**config.mk**
```make
export PLATFORM = asap7
export DESIGN_NAME = i2c_slave_regs
export DESIGN_NICKNAME = d
export VERILOG_FILES = /design/src/rtl/i2c_slave_regs.sv
export SDC_FILE = /design/constraint.sdc
export NUM_CORES = 1
export LEC_CHECK = 0
export ABC_CLOCK_PERIOD_IN_PS = 770
export BUFFER_PORTS_ARGS = -buffer_cell BUFx4_ASAP7_75t_R
export CAP_MARGIN = 10
export CORE_AREA = 1 1 21 19.2
export CORNER = TC
export DETAILED_ROUTE_END_ITERATION = 7
export DIE_AREA = 0 0 22 20.2
export PLACE_DENSITY = 0.65
export SKIP_CTS_REPAIR_TIMING = 1
export SLEW_MARGIN = 20
export SYNTH_ARGS = -nofsm -noshare
export SYNTH_HDL_FRONTEND = slang
export SYNTH_SLANG_ARGS = --single-unit
```
**constraint.sdc**
```tcl
# times in ps, capacitances in fF
create_clock -name clk -period 770 [get_ports clk]
set_clock_uncertainty 15 [all_clocks]
set_input_delay 115.5 -clock clk [delete_from_list [all_inputs] [get_ports clk]]
set_output_delay 115.5 -clock clk [all_outputs]
set_load 2 [all_outputs]
```
**src/rtl/i2c_slave_regs.sv**
```systemverilog
// ---------------------------------------------------------------------------
// i2c_slave_regs
//
// I2C slave that exposes a small file of 8-bit registers to a bus master.
// A write transaction carries a register pointer byte followed by any number
// of data bytes, which land in consecutive registers. A read transaction
// streams registers out starting at the current pointer. The pointer
// auto-increments and wraps modulo NREGS. It is kept across transactions.
// The local side sees every bus write as a strobe. It can also read any
// register combinationally.
//
// Parameters
//   SLAVE_ADDR : 7-bit bus address this block answers to
//   NREGS      : number of registers (power of two, 2..256)
//
// Ports
//   clk     in   system clock, at least 8x the SCL rate
//   resetn  in   asynchronous active-low reset
//   scl_i   in   raw SCL from the bus (asynchronous to clk)
//   sda_i   in   raw SDA from the bus (asynchronous to clk)
//   sda_oe  out  1 = pull SDA low, 0 = release (open drain)
//   busy    out  high from address match until STOP, START or mismatch
//   wr_stb  out  one-clk pulse per register written from the bus
//   wr_addr out  index of the last register written (valid with wr_stb)
//   wr_data out  data of the last register written (valid with wr_stb)
//   rd_addr in   local read index
//   rd_data out  register contents at rd_addr (combinational)
// ---------------------------------------------------------------------------
`timescale 1ns/1ps

module i2c_slave_regs #(
  parameter logic [6:0] SLAVE_ADDR = 7'h50,
  parameter int         NREGS      = 16,
  localparam int        PW         = $clog2(NREGS)
) (
  input  logic          clk,
  input  logic          resetn,
  input  logic          scl_i,
  input  logic          sda_i,
  output logic          sda_oe,
  output logic          busy,
  output logic          wr_stb,
  output logic [PW-1:0] wr_addr,
  output logic [7:0]    wr_data,
  input  logic [PW-1:0] rd_addr,
  output logic [7:0]    rd_data
);

  typedef enum logic [2:0] {
    IDLE, ADDR, ADDR_ACK, WR_BYTE, WR_ACK, RD_BYTE, RD_ACK, IGNORE
  } state_t;

  state_t        state_q, state_d;
  logic [3:0]    bitCnt_q, bitCnt_d;
  logic [7:0]    shift_q, shift_d;
  logic [PW-1:0] ptr_q, ptr_d;
  logic          ptrPending_q, ptrPending_d;
  logic          sdaOe_q, sdaOe_d;
  logic          busy_q, busy_d;
  logic          wrStb_q, wrStb_d;
  logic [PW-1:0] wrAddr_q, wrAddr_d;
  logic [7:0]    wrData_q, wrData_d;

  logic          sclMeta_q, sclSync_q, sclDly_q;
  logic          sdaMeta_q, sdaSync_q, sdaDly_q;

  logic [7:0]    regs_q [NREGS];
  logic          regWe;

  logic          sclRise, sclFall, startDet, stopDet;
  logic [7:0]    newByte;
  logic [PW-1:0] ptrInc;
  logic [7:0]    curRegByte, nextRegByte;

  // Two-flop synchronizers plus a delay flop so that edges can be seen on
  // clean signals. They reset to 1 because an idle bus is high on both lines.
  always_ff @(posedge clk or negedge resetn) begin
    if (!resetn) begin
      sclMeta_q <= 1'b1;
      sclSync_q <= 1'b1;
      sclDly_q  <= 1'b1;
      sdaMeta_q <= 1'b1;
      sdaSync_q <= 1'b1;
      sdaDly_q  <= 1'b1;
    end else begin
      sclMeta_q <= scl_i;
      sclSync_q <= sclMeta_q;
      sclDly_q  <= sclSync_q;
      sdaMeta_q <= sda_i;
      sdaSync_q <= sdaMeta_q;
      sdaDly_q  <= sdaSync_q;
    end
  end

  // START and STOP are SDA edges while SCL is stable high. Data edges only
  // happen while SCL is low, so these can never collide with a bit sample.
  assign sclRise  = sclSync_q & ~sclDly_q;
  assign sclFall  = ~sclSync_q & sclDly_q;
  assign startDet = sclSync_q & sclDly_q & sdaDly_q & ~sdaSync_q;
  assign stopDet  = sclSync_q & sclDly_q & ~sdaDly_q & sdaSync_q;

  assign newByte     = {shift_q[6:0], sdaSync_q};
  assign ptrInc      = ptr_q + PW'(1);
  assign curRegByte  = regs_q[ptr_q];
  assign nextRegByte = regs_q[ptrInc];

  // Protocol state and all bus-side registers.
  always_ff @(posedge clk or negedge resetn) begin
    if (!resetn) begin
      state_q      <= IDLE;
      bitCnt_q     <= '0;
      shift_q      <= '0;
      ptr_q        <= '0;
      ptrPending_q <= 1'b0;
      sdaOe_q      <= 1'b0;
      busy_q       <= 1'b0;
      wrStb_q      <= 1'b0;
      wrAddr_q     <= '0;
      wrData_q     <= '0;
    end else begin
      state_q      <= state_d;
      bitCnt_q     <= bitCnt_d;
      shift_q      <= shift_d;
      ptr_q        <= ptr_d;
      ptrPending_q <= ptrPending_d;
      sdaOe_q      <= sdaOe_d;
      busy_q       <= busy_d;
      wrStb_q      <= wrStb_d;
      wrAddr_q     <= wrAddr_d;
      wrData_q     <= wrData_d;
    end
  end

  // Register file. Bus writes always target the current pointer.
  always_ff @(posedge clk or negedge resetn) begin
    if (!resetn) begin
      for (int i = 0; i < NREGS; i++) begin
        regs_q[i] <= 8'h00;
      end
    end else if (regWe) begin
      regs_q[ptr_q] <= newByte;
    end
  end

  // Next-state logic. START and STOP override whatever the FSM is doing.
  // Slave-driven SDA changes only on SCL falls, so the master always sees
  // stable data while SCL is high. The ACK slot is opened on the fall after
  // the 8th bit and closed on the fall after the 9th.
  always_comb begin
    state_d      = state_q;
    bitCnt_d     = bitCnt_q;
    shift_d      = shift_q;
    ptr_d        = ptr_q;
    ptrPending_d = ptrPending_q;
    sdaOe_d      = sdaOe_q;
    busy_d       = busy_q;
    wrStb_d      = 1'b0;
    wrAddr_d     = wrAddr_q;
    wrData_d     = wrData_q;
    regWe        = 1'b0;

    if (startDet) begin
      state_d  = ADDR;
      bitCnt_d = '0;
      sdaOe_d  = 1'b0;
      busy_d   = 1'b0;
    end else if (stopDet) begin
      state_d = IDLE;
      sdaOe_d = 1'b0;
      busy_d  = 1'b0;
    end else begin
      case (state_q)
        IDLE: begin
        end

        ADDR: begin
          if (sclRise && bitCnt_q < 4'd8) begin
            shift_d  = newByte;
            bitCnt_d = bitCnt_q + 4'd1;
          end else if (sclFall && bitCnt_q == 4'd8) begin
            if (shift_q[7:1] == SLAVE_ADDR) begin
              sdaOe_d = 1'b1;
              busy_d  = 1'b1;
              state_d = ADDR_ACK;
            end else begin
              sdaOe_d = 1'b0;
              busy_d  = 1'b0;
              state_d = IGNORE;
            end
          end
        end

        // The shifter still holds the address byte; bit 0 is R/W.
        ADDR_ACK: begin
          if (sclFall) begin
            bitCnt_d = '0;
            if (shift_q[0]) begin
              shift_d = curRegByte;
              sdaOe_d = ~curRegByte[7];
              state_d = RD_BYTE;
            end else begin
              sdaOe_d      = 1'b0;
              ptrPending_d = 1'b1;
              state_d      = WR_BYTE;
            end
          end
        end

        // The first byte of a write sets the pointer; later bytes are data.
        WR_BYTE: begin
          if (sclRise && bitCnt_q < 4'd8) begin
            shift_d  = newByte;
            bitCnt_d = bitCnt_q + 4'd1;
            if (bitCnt_q == 4'd7) begin
              if (ptrPending_q) begin
                ptr_d        = newByte[PW-1:0];
                ptrPending_d = 1'b0;
              end else begin
                regWe    = 1'b1;
                wrStb_d  = 1'b1;
                wrAddr_d = ptr_q;
                wrData_d = newByte;
                ptr_d    = ptrInc;
              end
            end
          end else if (sclFall && bitCnt_q == 4'd8) begin
            sdaOe_d = 1'b1;
            state_d = WR_ACK;
          end
        end

        WR_ACK: begin
          if (sclFall) begin
            sdaOe_d  = 1'b0;
            bitCnt_d = '0;
            state_d  = WR_BYTE;
          end
        end

        // Bit 7 is already on the wire when this state is entered. Each
        // fall presents the next bit; the 8th fall hands SDA to the master.
        RD_BYTE: begin
          if (sclFall) begin
            if (bitCnt_q == 4'd7) begin
              sdaOe_d  = 1'b0;
              bitCnt_d = '0;
              state_d  = RD_ACK;
            end else begin
              shift_d  = {shift_q[6:0], 1'b0};
              sdaOe_d  = ~shift_q[6];
              bitCnt_d = bitCnt_q + 4'd1;
            end
          end
        end

        // Entered on a fall, so the next rise is the master's ACK bit.
        // After an ACK the only further event here is the fall that
        // starts the next byte.
        RD_ACK: begin
          if (sclRise) begin
            if (!sdaSync_q) begin
              ptr_d   = ptrInc;
              shift_d = nextRegByte;
            end else begin
              busy_d  = 1'b0;
              state_d = IGNORE;
            end
          end else if (sclFall) begin
            sdaOe_d  = ~shift_q[7];
            bitCnt_d = '0;
            state_d  = RD_BYTE;
          end
        end

        IGNORE: begin
          sdaOe_d = 1'b0;
          busy_d  = 1'b0;
        end

        default: begin
          state_d = IDLE;
          sdaOe_d = 1'b0;
          busy_d  = 1'b0;
        end
      endcase
    end
  end

  assign sda_oe  = sdaOe_q;
  assign busy    = busy_q;
  assign wr_stb  = wrStb_q;
  assign wr_addr = wrAddr_q;
  assign wr_data = wrData_q;
  assign rd_data = regs_q[rd_addr];

endmodule

```
Word-level counts from Yosys, hierarchy flattened. Index checks and enable logic that the tools add are counted. W data, S select, Z words.

Latch bits: 0. Register bits: 169. Bits of input ports: 8. Word-level logic and storage cells: 200. Memory bits (read-only): 0. RAM bits: 0. Memories kept: 0.

Div/mod/pow operators: 0. Magnitude comparators: 5. Muxes and demuxes: 81. Reduce and logical (&&, ||, !) cells: 21. Multiply operators: 0. Shift-type cells: 0. Bitwise gates (word level): 20. Equality and inequality tests: 38. Add/sub/neg operators: 2.

Operator list (count): $bwmux W128 (1); $mux W8 (14); $bmux W8 S4 (3); $mux W4 (12); $ne A4 B4 Y1 const B (12); $mux W3 (15); $demux W8 S4 (1); $pmux W8 S4 (1); $mux W1 (28); $ne A2 B2 Y1 const B (10); $reduce_and A10 Y1 (2); $pmux W3 S6 (1); $pmux W4 S4 (1); $ge A5 B5 Y1 const B (3); $not A4 Y5 (3); $reduce_and A7 Y1 (2); $eq A3 B3 Y1 const B (4); $reduce_and A11 Y1 (1); $ne A5 B5 Y1 const B (2); $not A1 Y1 (10); $reduce_and A5 Y1 (2); $reduce_bool A5 Y1 (2); $reduce_and A9 Y1 (1); $reduce_bool A9 Y1 (1); 22 further kinds (35).

Depth between registers and ports, before layout. Gate-level depths: netlist (run 1).

Word-level depth: 10. Depth in mapped cells: 9. Mapped depth without buffers: 6.

Least setup slack after synthesis (run 1). OpenSTA, ideal clock, no wires.

Path type: input to output. Start point: in rd_addr[0]. End point: out rd_data[5]. Stages on the path: 7. Arrival time: 308.7 ps. Required time: 639.5 ps. Slack: 330.8 ps. Buffers on the path: 3. Path through: BUFx2 BUFx2 BUFx2 OA211x2 OR3x1 AND3x1 AO21x1.

Word-level cells in the longest chain between the ends: 4.

Ends and longest elaborated chain: from (decl) (line 45) `input logic [PW-1:0] rd_addr,`; $not A4 Y5 (implied by the code) (line 294) `assign rd_data = regs_q[rd_addr];`; $bmux W8 S4 (line 294); $mux W8 (implied by the code) (2 in a row) (line 294); to (decl) (line 46) `output logic [7:0] rd_data`.

No other way between the ends. The select of a mux whose other input is x is not followed.

Final worst setup path (run 1).
Start point: in rd_addr[0]. End point: out rd_data[2].

The elaborated chain is that of the path after synthesis.

==> results.py, run 1 <==
metrics = {
    "synth": {
        "yosysTopAreaCell": "DFFASRHQNx1",
        "synth.area.top_cells": "DFFASRHQNx1 (36%), NAND2x1 (13%), OA211x2 (11%)",
        "synthArstFlopShare": 1.000,
        "mappedNetlistArea_um2": 177.5,
        "postSynthCellCount": 1388,
        "seq_area_frac_synth": 0.3609,
        "yosysTopAreaCellShare": 0.3609,
        "synth_warnings": 1,
        "synthFlopType": "DFFASRHQNx1",
        "synth-seq-cells": 169,
        "synth_common_cells": "NAND2x1 (266), DFFASRHQNx1 (169), OA211x2 (166)",
        "synth_area_per_cell_um2": 0.1279,
        "synth.most_common_cell": "NAND2x1",
        "yosysUniqueCellTypes": 39,
    },
    "die": {
        "start_util": 0.4925,
        "rows": 67,
        "ioPinCount": 31,
        "die_w_um": 22,
        "coreArea_um2": 360.5,
        "die_h_um": 20.20,
        "die-area_um2": 444.4,
    },
    "place": {
        "pre_cts_slack_ps": 192.6,
        "dpl-instance-area_um2": 183.5,
        "hpwl_mm": 2.944,
        "gp_congestion": 0.5879,
        "portBuffers": 30,
    },
    "clock_tree": {
        "clkLatencyLatePin_ps": 91,
        "cts-buffers-inserted": 17,
        "clkSlewWorstSetupHoldPaths_ps": 17,
        "htreeDepth": 4,
        "cts_tree": "done",
        "cts.sinks": 169,
        "root_buffer": "BUFx4",
        "clk_path_buf_depth": 2,
    },
    "drt": {
        "routedWlPerCell_um": 2.601,
        "drt_wl_total_mm": 4.305,
        "ant_nets": 0,
        "drt-pass1-iter-count": 4,
        "first_iter_violations": 393,
        "drc": 0,
        "viasPerCell": 8.251,
        "vias": 13655,
    },
    "worst_setup_path": {
        "crit_required_ps": 640,
        "cp_top_family": "buffers and inverters",
        "r2r_cells": 8,
        "slowest_stage": "BUFx3",
        "path_class": "in -> out",
        "critPathMaxStageDelay_ps": 84,
        "worstPathCellList": "BUFx4 > BUFx3 > NAND2x1 > OA211x2 > OA21x2 > AO21x1 > AO21x1 > BUFx4",
        "startpoint_type": "input pin",
        "crit_buf_inv": 3,
        "crit_fanout": 60,
        "path_depth": 8,
        "end_kind": "primary output",
        "r2r_start": "ptr_q[1]",
        "crit_arrival_ps": 472,
        "crit_start": "rd_addr[0]",
    },
    "global_routing": {
        "grt_pass1_wl_mm": 6.558,
        "grt_pass1_vias": 11757,
        "grt_usage": 0.1176,
        "grt-ovfl-total": 0,
        "grt_max_degree": 93,
    },
    "layout": {
        "area_growth_pct": 6.841,
        "regArea_um2": 64.06,
        "fin_area_um2": 189.7,
        "antenna_cells": 0,
        "drive_gt1_frac": 0.3149,
        "layout.nets": 1516,
        "nFillCells": 1992,
        "multi_input_area_um2": 98.33,
    },
    "sta": {
        "period_needed_ps": 602.4,
        "setup-tns-final_ps": 0,
        "fin_ws_ps": 167.6,
        "fmax_mhz": 1660,
        "drv_slew": 0,
        "setup_viol": 0,
        "rsz0062_at_grt": "false",
        "hold_viol_final": 0,
        "timing.final.crit_share": 0.7823,
        "worstMarginPinSlew_ps": 225.8,
        "slew_headroom": 0.2945,
    },
    "run": {
        "cap_viol_max_count": 0,
    },
    "min_path": {
        "hp-class": "in -> reg",
        "hp-start": "sda_i",
        "min_path_cells": 1,
    },
    "pwr": {
        "power_density_mw_per_mm2": 5232,
        "vdd_drop_max_mv": 2.291,
        "power.leakage_nw": 148.8,
        "power.total_mw": 0.9923,
    },
    "outcome": {
        "status": "finished clean",
    },
}
==> through the flow <==
| stage | hold WS, ps | instances | utilization |
|---|---|---|---|
| 6_report | 18.74 | 1655 | 0.5262 |
| 3_5_place_dp | 32.06 | 1622 | 0.5092 |
| 2_1_floorplan | 31.63 | 1556 | - |
| 4_1_cts | 14.63 | 1654 | 0.5250 |
| 3_3_place_gp | 31.79 | 1622 | 0.5092 |
| 5_1_grt | 10.69 | 1655 | 0.5262 |
==> flip-flops by register name, indices dropped and copies added (netlist names) <==
name	flops
sclSync_q	1
bitCnt_q	4
regs_q	128
shift_q	8
ptr_q	4
sdaSync_q	1
sdaMeta_q	1
wr_data	8
busy	1
state_q	3
sda_oe	1
wr_addr	4
wr_stb	1
sclDly_q	1
sdaDly_q	1
sclMeta_q	1
ptrPending_q	1
==> metal layers <==
metal	GRT usage	wire length (um)	part of all wire
M7	0	0	0
M4	0.02859	425	0.099
M2	0.2888	1634	0.38
M3	0.2381	2181	0.51
M5	0.01813	63	0.015
M6	0	0	0
==> power by group <==
part,leakage (nW),internal [mW],total (mW),switching (mW)
clock network,7.51,0.121,0.228,0.107
logic,117,0.230,0.548,0.318
registers,24.6,0.178,0.216,0.0380
total,149,0.529,0.992,0.463
==> path summary, 6_finish.rpt <==
check	end	slack [ps]
min reg2reg	sclSync_q	31
max	rd_data[2]	168
max reg2reg	shift_q[0]	275
max in group asynchronous	regs_q[114]	579
min in group asynchronous	regs_q[38]	23
min	sdaMeta_q	19
==> final cells by class <==
cell class              count  share of cell area
well taps                 134             0.02060
multi-input cells         983              0.5184
inverters                 124             0.02913
repair buffers             44             0.02514
clock inverters            10            0.007456
tie cells                 169             0.03897
clock buffers              22             0.02252
flip-flops and latches    169              0.3378
==> cell families after synthesis <==
kind of cell,count (synthesis),share of synthesized area
buffers and inverters,235,0.08500
other,1,0.0002464
xor gates and xnor gates,7,0.006324
AOI/OAI and AO/OA,461,0.2881
and+or+nand+nor,515,0.2594
DFF,169,0.3609
==> worst reg2reg max path, stage by stage (launching register included) <==
cell and delay, ps:
DFFASRHQNx1 131, BUFx10 79, BUFx3 95, NAND2x1 37, OA21x2 26, AND3x1 24
OR5x1 26, AOI221x1 21, AOI22x1 24
==> cells in the final DEF (no fill, tap or decap), drive strengths merged, types with 8 or more instances in the layout <==
cell and count:
AND2 57, AND3 54, AND4 8, AO21 57, AO221 9, AOI21 50
BUF 66, DFFASRHQN 169, INV 132, NAND2 267, NOR2 31, OA21 149
OA211 166, OR3 71, OR4 14, TIEHI 169
(Power assumes the default switching activity.)
==> run 2, diff against run 1 <==
--- a/config.mk
+++ b/config.mk
@@ -5,14 +5,14 @@
 export SDC_FILE = /design/constraint.sdc
 export NUM_CORES = 1
 export LEC_CHECK = 0
-export ABC_CLOCK_PERIOD_IN_PS = 770
+export ABC_CLOCK_PERIOD_IN_PS = 550
 export BUFFER_PORTS_ARGS = -buffer_cell BUFx4_ASAP7_75t_R
 export CAP_MARGIN = 10
 export CORE_AREA = 1 1 21 19.2
 export CORNER = TC
 export DETAILED_ROUTE_END_ITERATION = 7
 export DIE_AREA = 0 0 22 20.2
-export PLACE_DENSITY = 0.65
+export PLACE_DENSITY = 0.67
 export SKIP_CTS_REPAIR_TIMING = 1
 export SLEW_MARGIN = 20
 export SYNTH_ARGS = -nofsm -noshare
==> constraint.sdc (replaced) <==
# times in ps, capacitances in fF
create_clock -name clk -period 550 [get_ports clk]
set_clock_uncertainty 15 [all_clocks]
set_input_delay 82.5 -clock clk [delete_from_list [all_inputs] [get_ports clk]]
set_output_delay 82.5 -clock clk [all_outputs]
set_load 2 [all_outputs]
==> results.py, run 2 (same netlist as run 1, synthesis figures left out) <==
metrics = {
    "drt": {
        "drt_wl_total_mm": 4.365,
        "wl_m2_mm": 1.620,
        "vias": 13804,
        "first_iter_violations": 494,
        "ant_nets": 0,
        "wl_m3_mm": 2.208,
        "wl_m4_um": 486,
        "drt-pass1-iter-count": 4,
        "routedWlPerCell_um": 2.618,
        "viasPerCell": 8.281,
        "drc": 0,
    },
    "layout": {
        "layout.nets": 1529,
        "drive_gt1_frac": 0.3203,
        "top_register": "regs_q",
        "stdcell_count": 1667,
        "utilization": 0.5283,
        "largest_reg_flops": 128,
        "antenna_cells": 0,
        "area_growth_pct": 7.260,
        "mostFrequentLayoutCells": "NAND2x1 (266), DFFASRHQNx1 (169), TIEHIx1 (169), OA211x2 (166), OA21x2 (149)",
        "layout_commonest_cell": "NAND2x1",
    },
    "clock_tree": {
        "htreeDepth": 4,
        "cts_tree": "done",
        "root_buffer": "BUFx4",
        "clk_path_buf_depth": 2,
        "clkLatencyLatePin_ps": 92,
        "cts.sinks": 169,
        "cts-buffers-inserted": 17,
        "clkSlewWorstSetupHoldPaths_ps": 18,
    },
    "die": {
        "coreArea_um2": 360.5,
        "die_h_um": 20.20,
        "die_w_um": 22,
        "die-area_um2": 444.4,
        "rows": 67,
        "ioPinCount": 31,
        "start_util": 0.4925,
    },
    "sta": {
        "fmax_mhz": 1887,
        "timing.final.crit_share": 0.9633,
        "slew_headroom": 0.4202,
        "worstMarginPinSlew_ps": 185.5,
        "hold_viol_final": 0,
        "period_needed_ps": 529.8,
        "drv_slew": 0,
        "rsz0062_at_grt": "false",
        "setup_viol": 0,
        "setup-tns-final_ps": 0,
    },
    "pwr": {
        "power_density_mw_per_mm2": 7251,
        "vdd_drop_max_mv": 4.431,
        "power.total_mw": 1.381,
        "power.leakage_nw": 149.2,
    },
    "place": {
        "dpl.cell_count": 1629,
        "hpwl_mm": 2.965,
        "gp_congestion": 0.5981,
        "portBuffers": 30,
    },
    "worst_setup_path": {
        "crit_fanout": 57,
        "crit_arrival_ps": 432,
        "ff2ff_setup_slack_ps": 96,
        "crit_required_ps": 453,
        "end_kind": "primary output",
        "path_class": "in -> out",
        "startpoint_type": "input pin",
    },
    "global_routing": {
        "grt_pass1_wl_mm": 6.637,
        "grt_usage": 0.1191,
        "grt-ovfl-total": 0,
        "grt_max_degree": 84,
        "grt_pass1_vias": 11836,
    },
    "min_path": {
        "hp-class": "in -> async",
    },
    "outcome": {
        "status": "finished clean",
    },
    "run": {
        "cap_viol_max_count": 0,
    },
}
## run 2: changes by cell type in the layout (fill, tap and decap cells not counted), sizes merged
cell | before | now
CKINVDC | 2 | 3
BUF | 66 | 77
## run 2: metrics by stage
step | instance area [um^2] | hold slack, ps | setup slack (ps)
floorplan | 184.9 | 31.63 | 176.8
global placement | 184.5 | 31.82 | 36.94
detailed placement | 184.5 | 32.81 | 33.97
CTS | 189.9 | -18.69 | 33.46
global route | 190.4 | 10.79 | 13.12
finish | 190.4 | 18.16 | 20.17
## run 2: worst max-delay path: stages
cell and delay, ps:
BUFx4 58, INVx1 97, OA211x2 77, OR3x1 30, AND3x1 18, AO21x1 23
BUFx4 28
## run 2: area by class of cell
class                   count  area (um^2)
fillers                  1989        170.0
multi-input cells         983        98.33
flip-flops and latches    169        64.06
tie cells                 169        7.392
repair buffers             57        5.803
inverters                 124        5.526
well taps                 134        3.907
clock buffers              20        3.689
clock inverters            11        1.706
## run 2: path summary, 6_finish.rpt
check / start / to / cells after the start
max in group asynchronous: resetn / regs_q[82] / 4
worst max-delay path: rd_addr[1] / rd_data[6] / 7
worst min register to register: sclMeta_q / sclSync_q / 1
worst min-delay path: resetn / regs_q[78] / 3
worst max register to register: state_q[1] / shift_q[4] / 6
min in group clk: sda_i / sdaMeta_q / 3
## run 2: report_power, final
part / leakage [nW] / switching, mW / total, mW / internal [mW]
clock: 6.73 / 0.153 / 0.301 / 0.148
combinational: 118 / 0.472 / 0.798 / 0.326
sequential: 24.6 / 0.0323 / 0.281 / 0.249
total: 149 / 0.657 / 1.38 / 0.723
## run 2: metal layers
metal / GRT usage / vias to the layer above / part of all wire
M1: - / 4907 / -
M2: 0.2957 / 7843 / 0.37
M3: 0.2427 / 1000 / 0.51
M4: 0.02569 / 54 / 0.11
M5: 0.01603 / 0 / 0.011
M6: 0 / 0 / 0
M7: 0 / - / 0
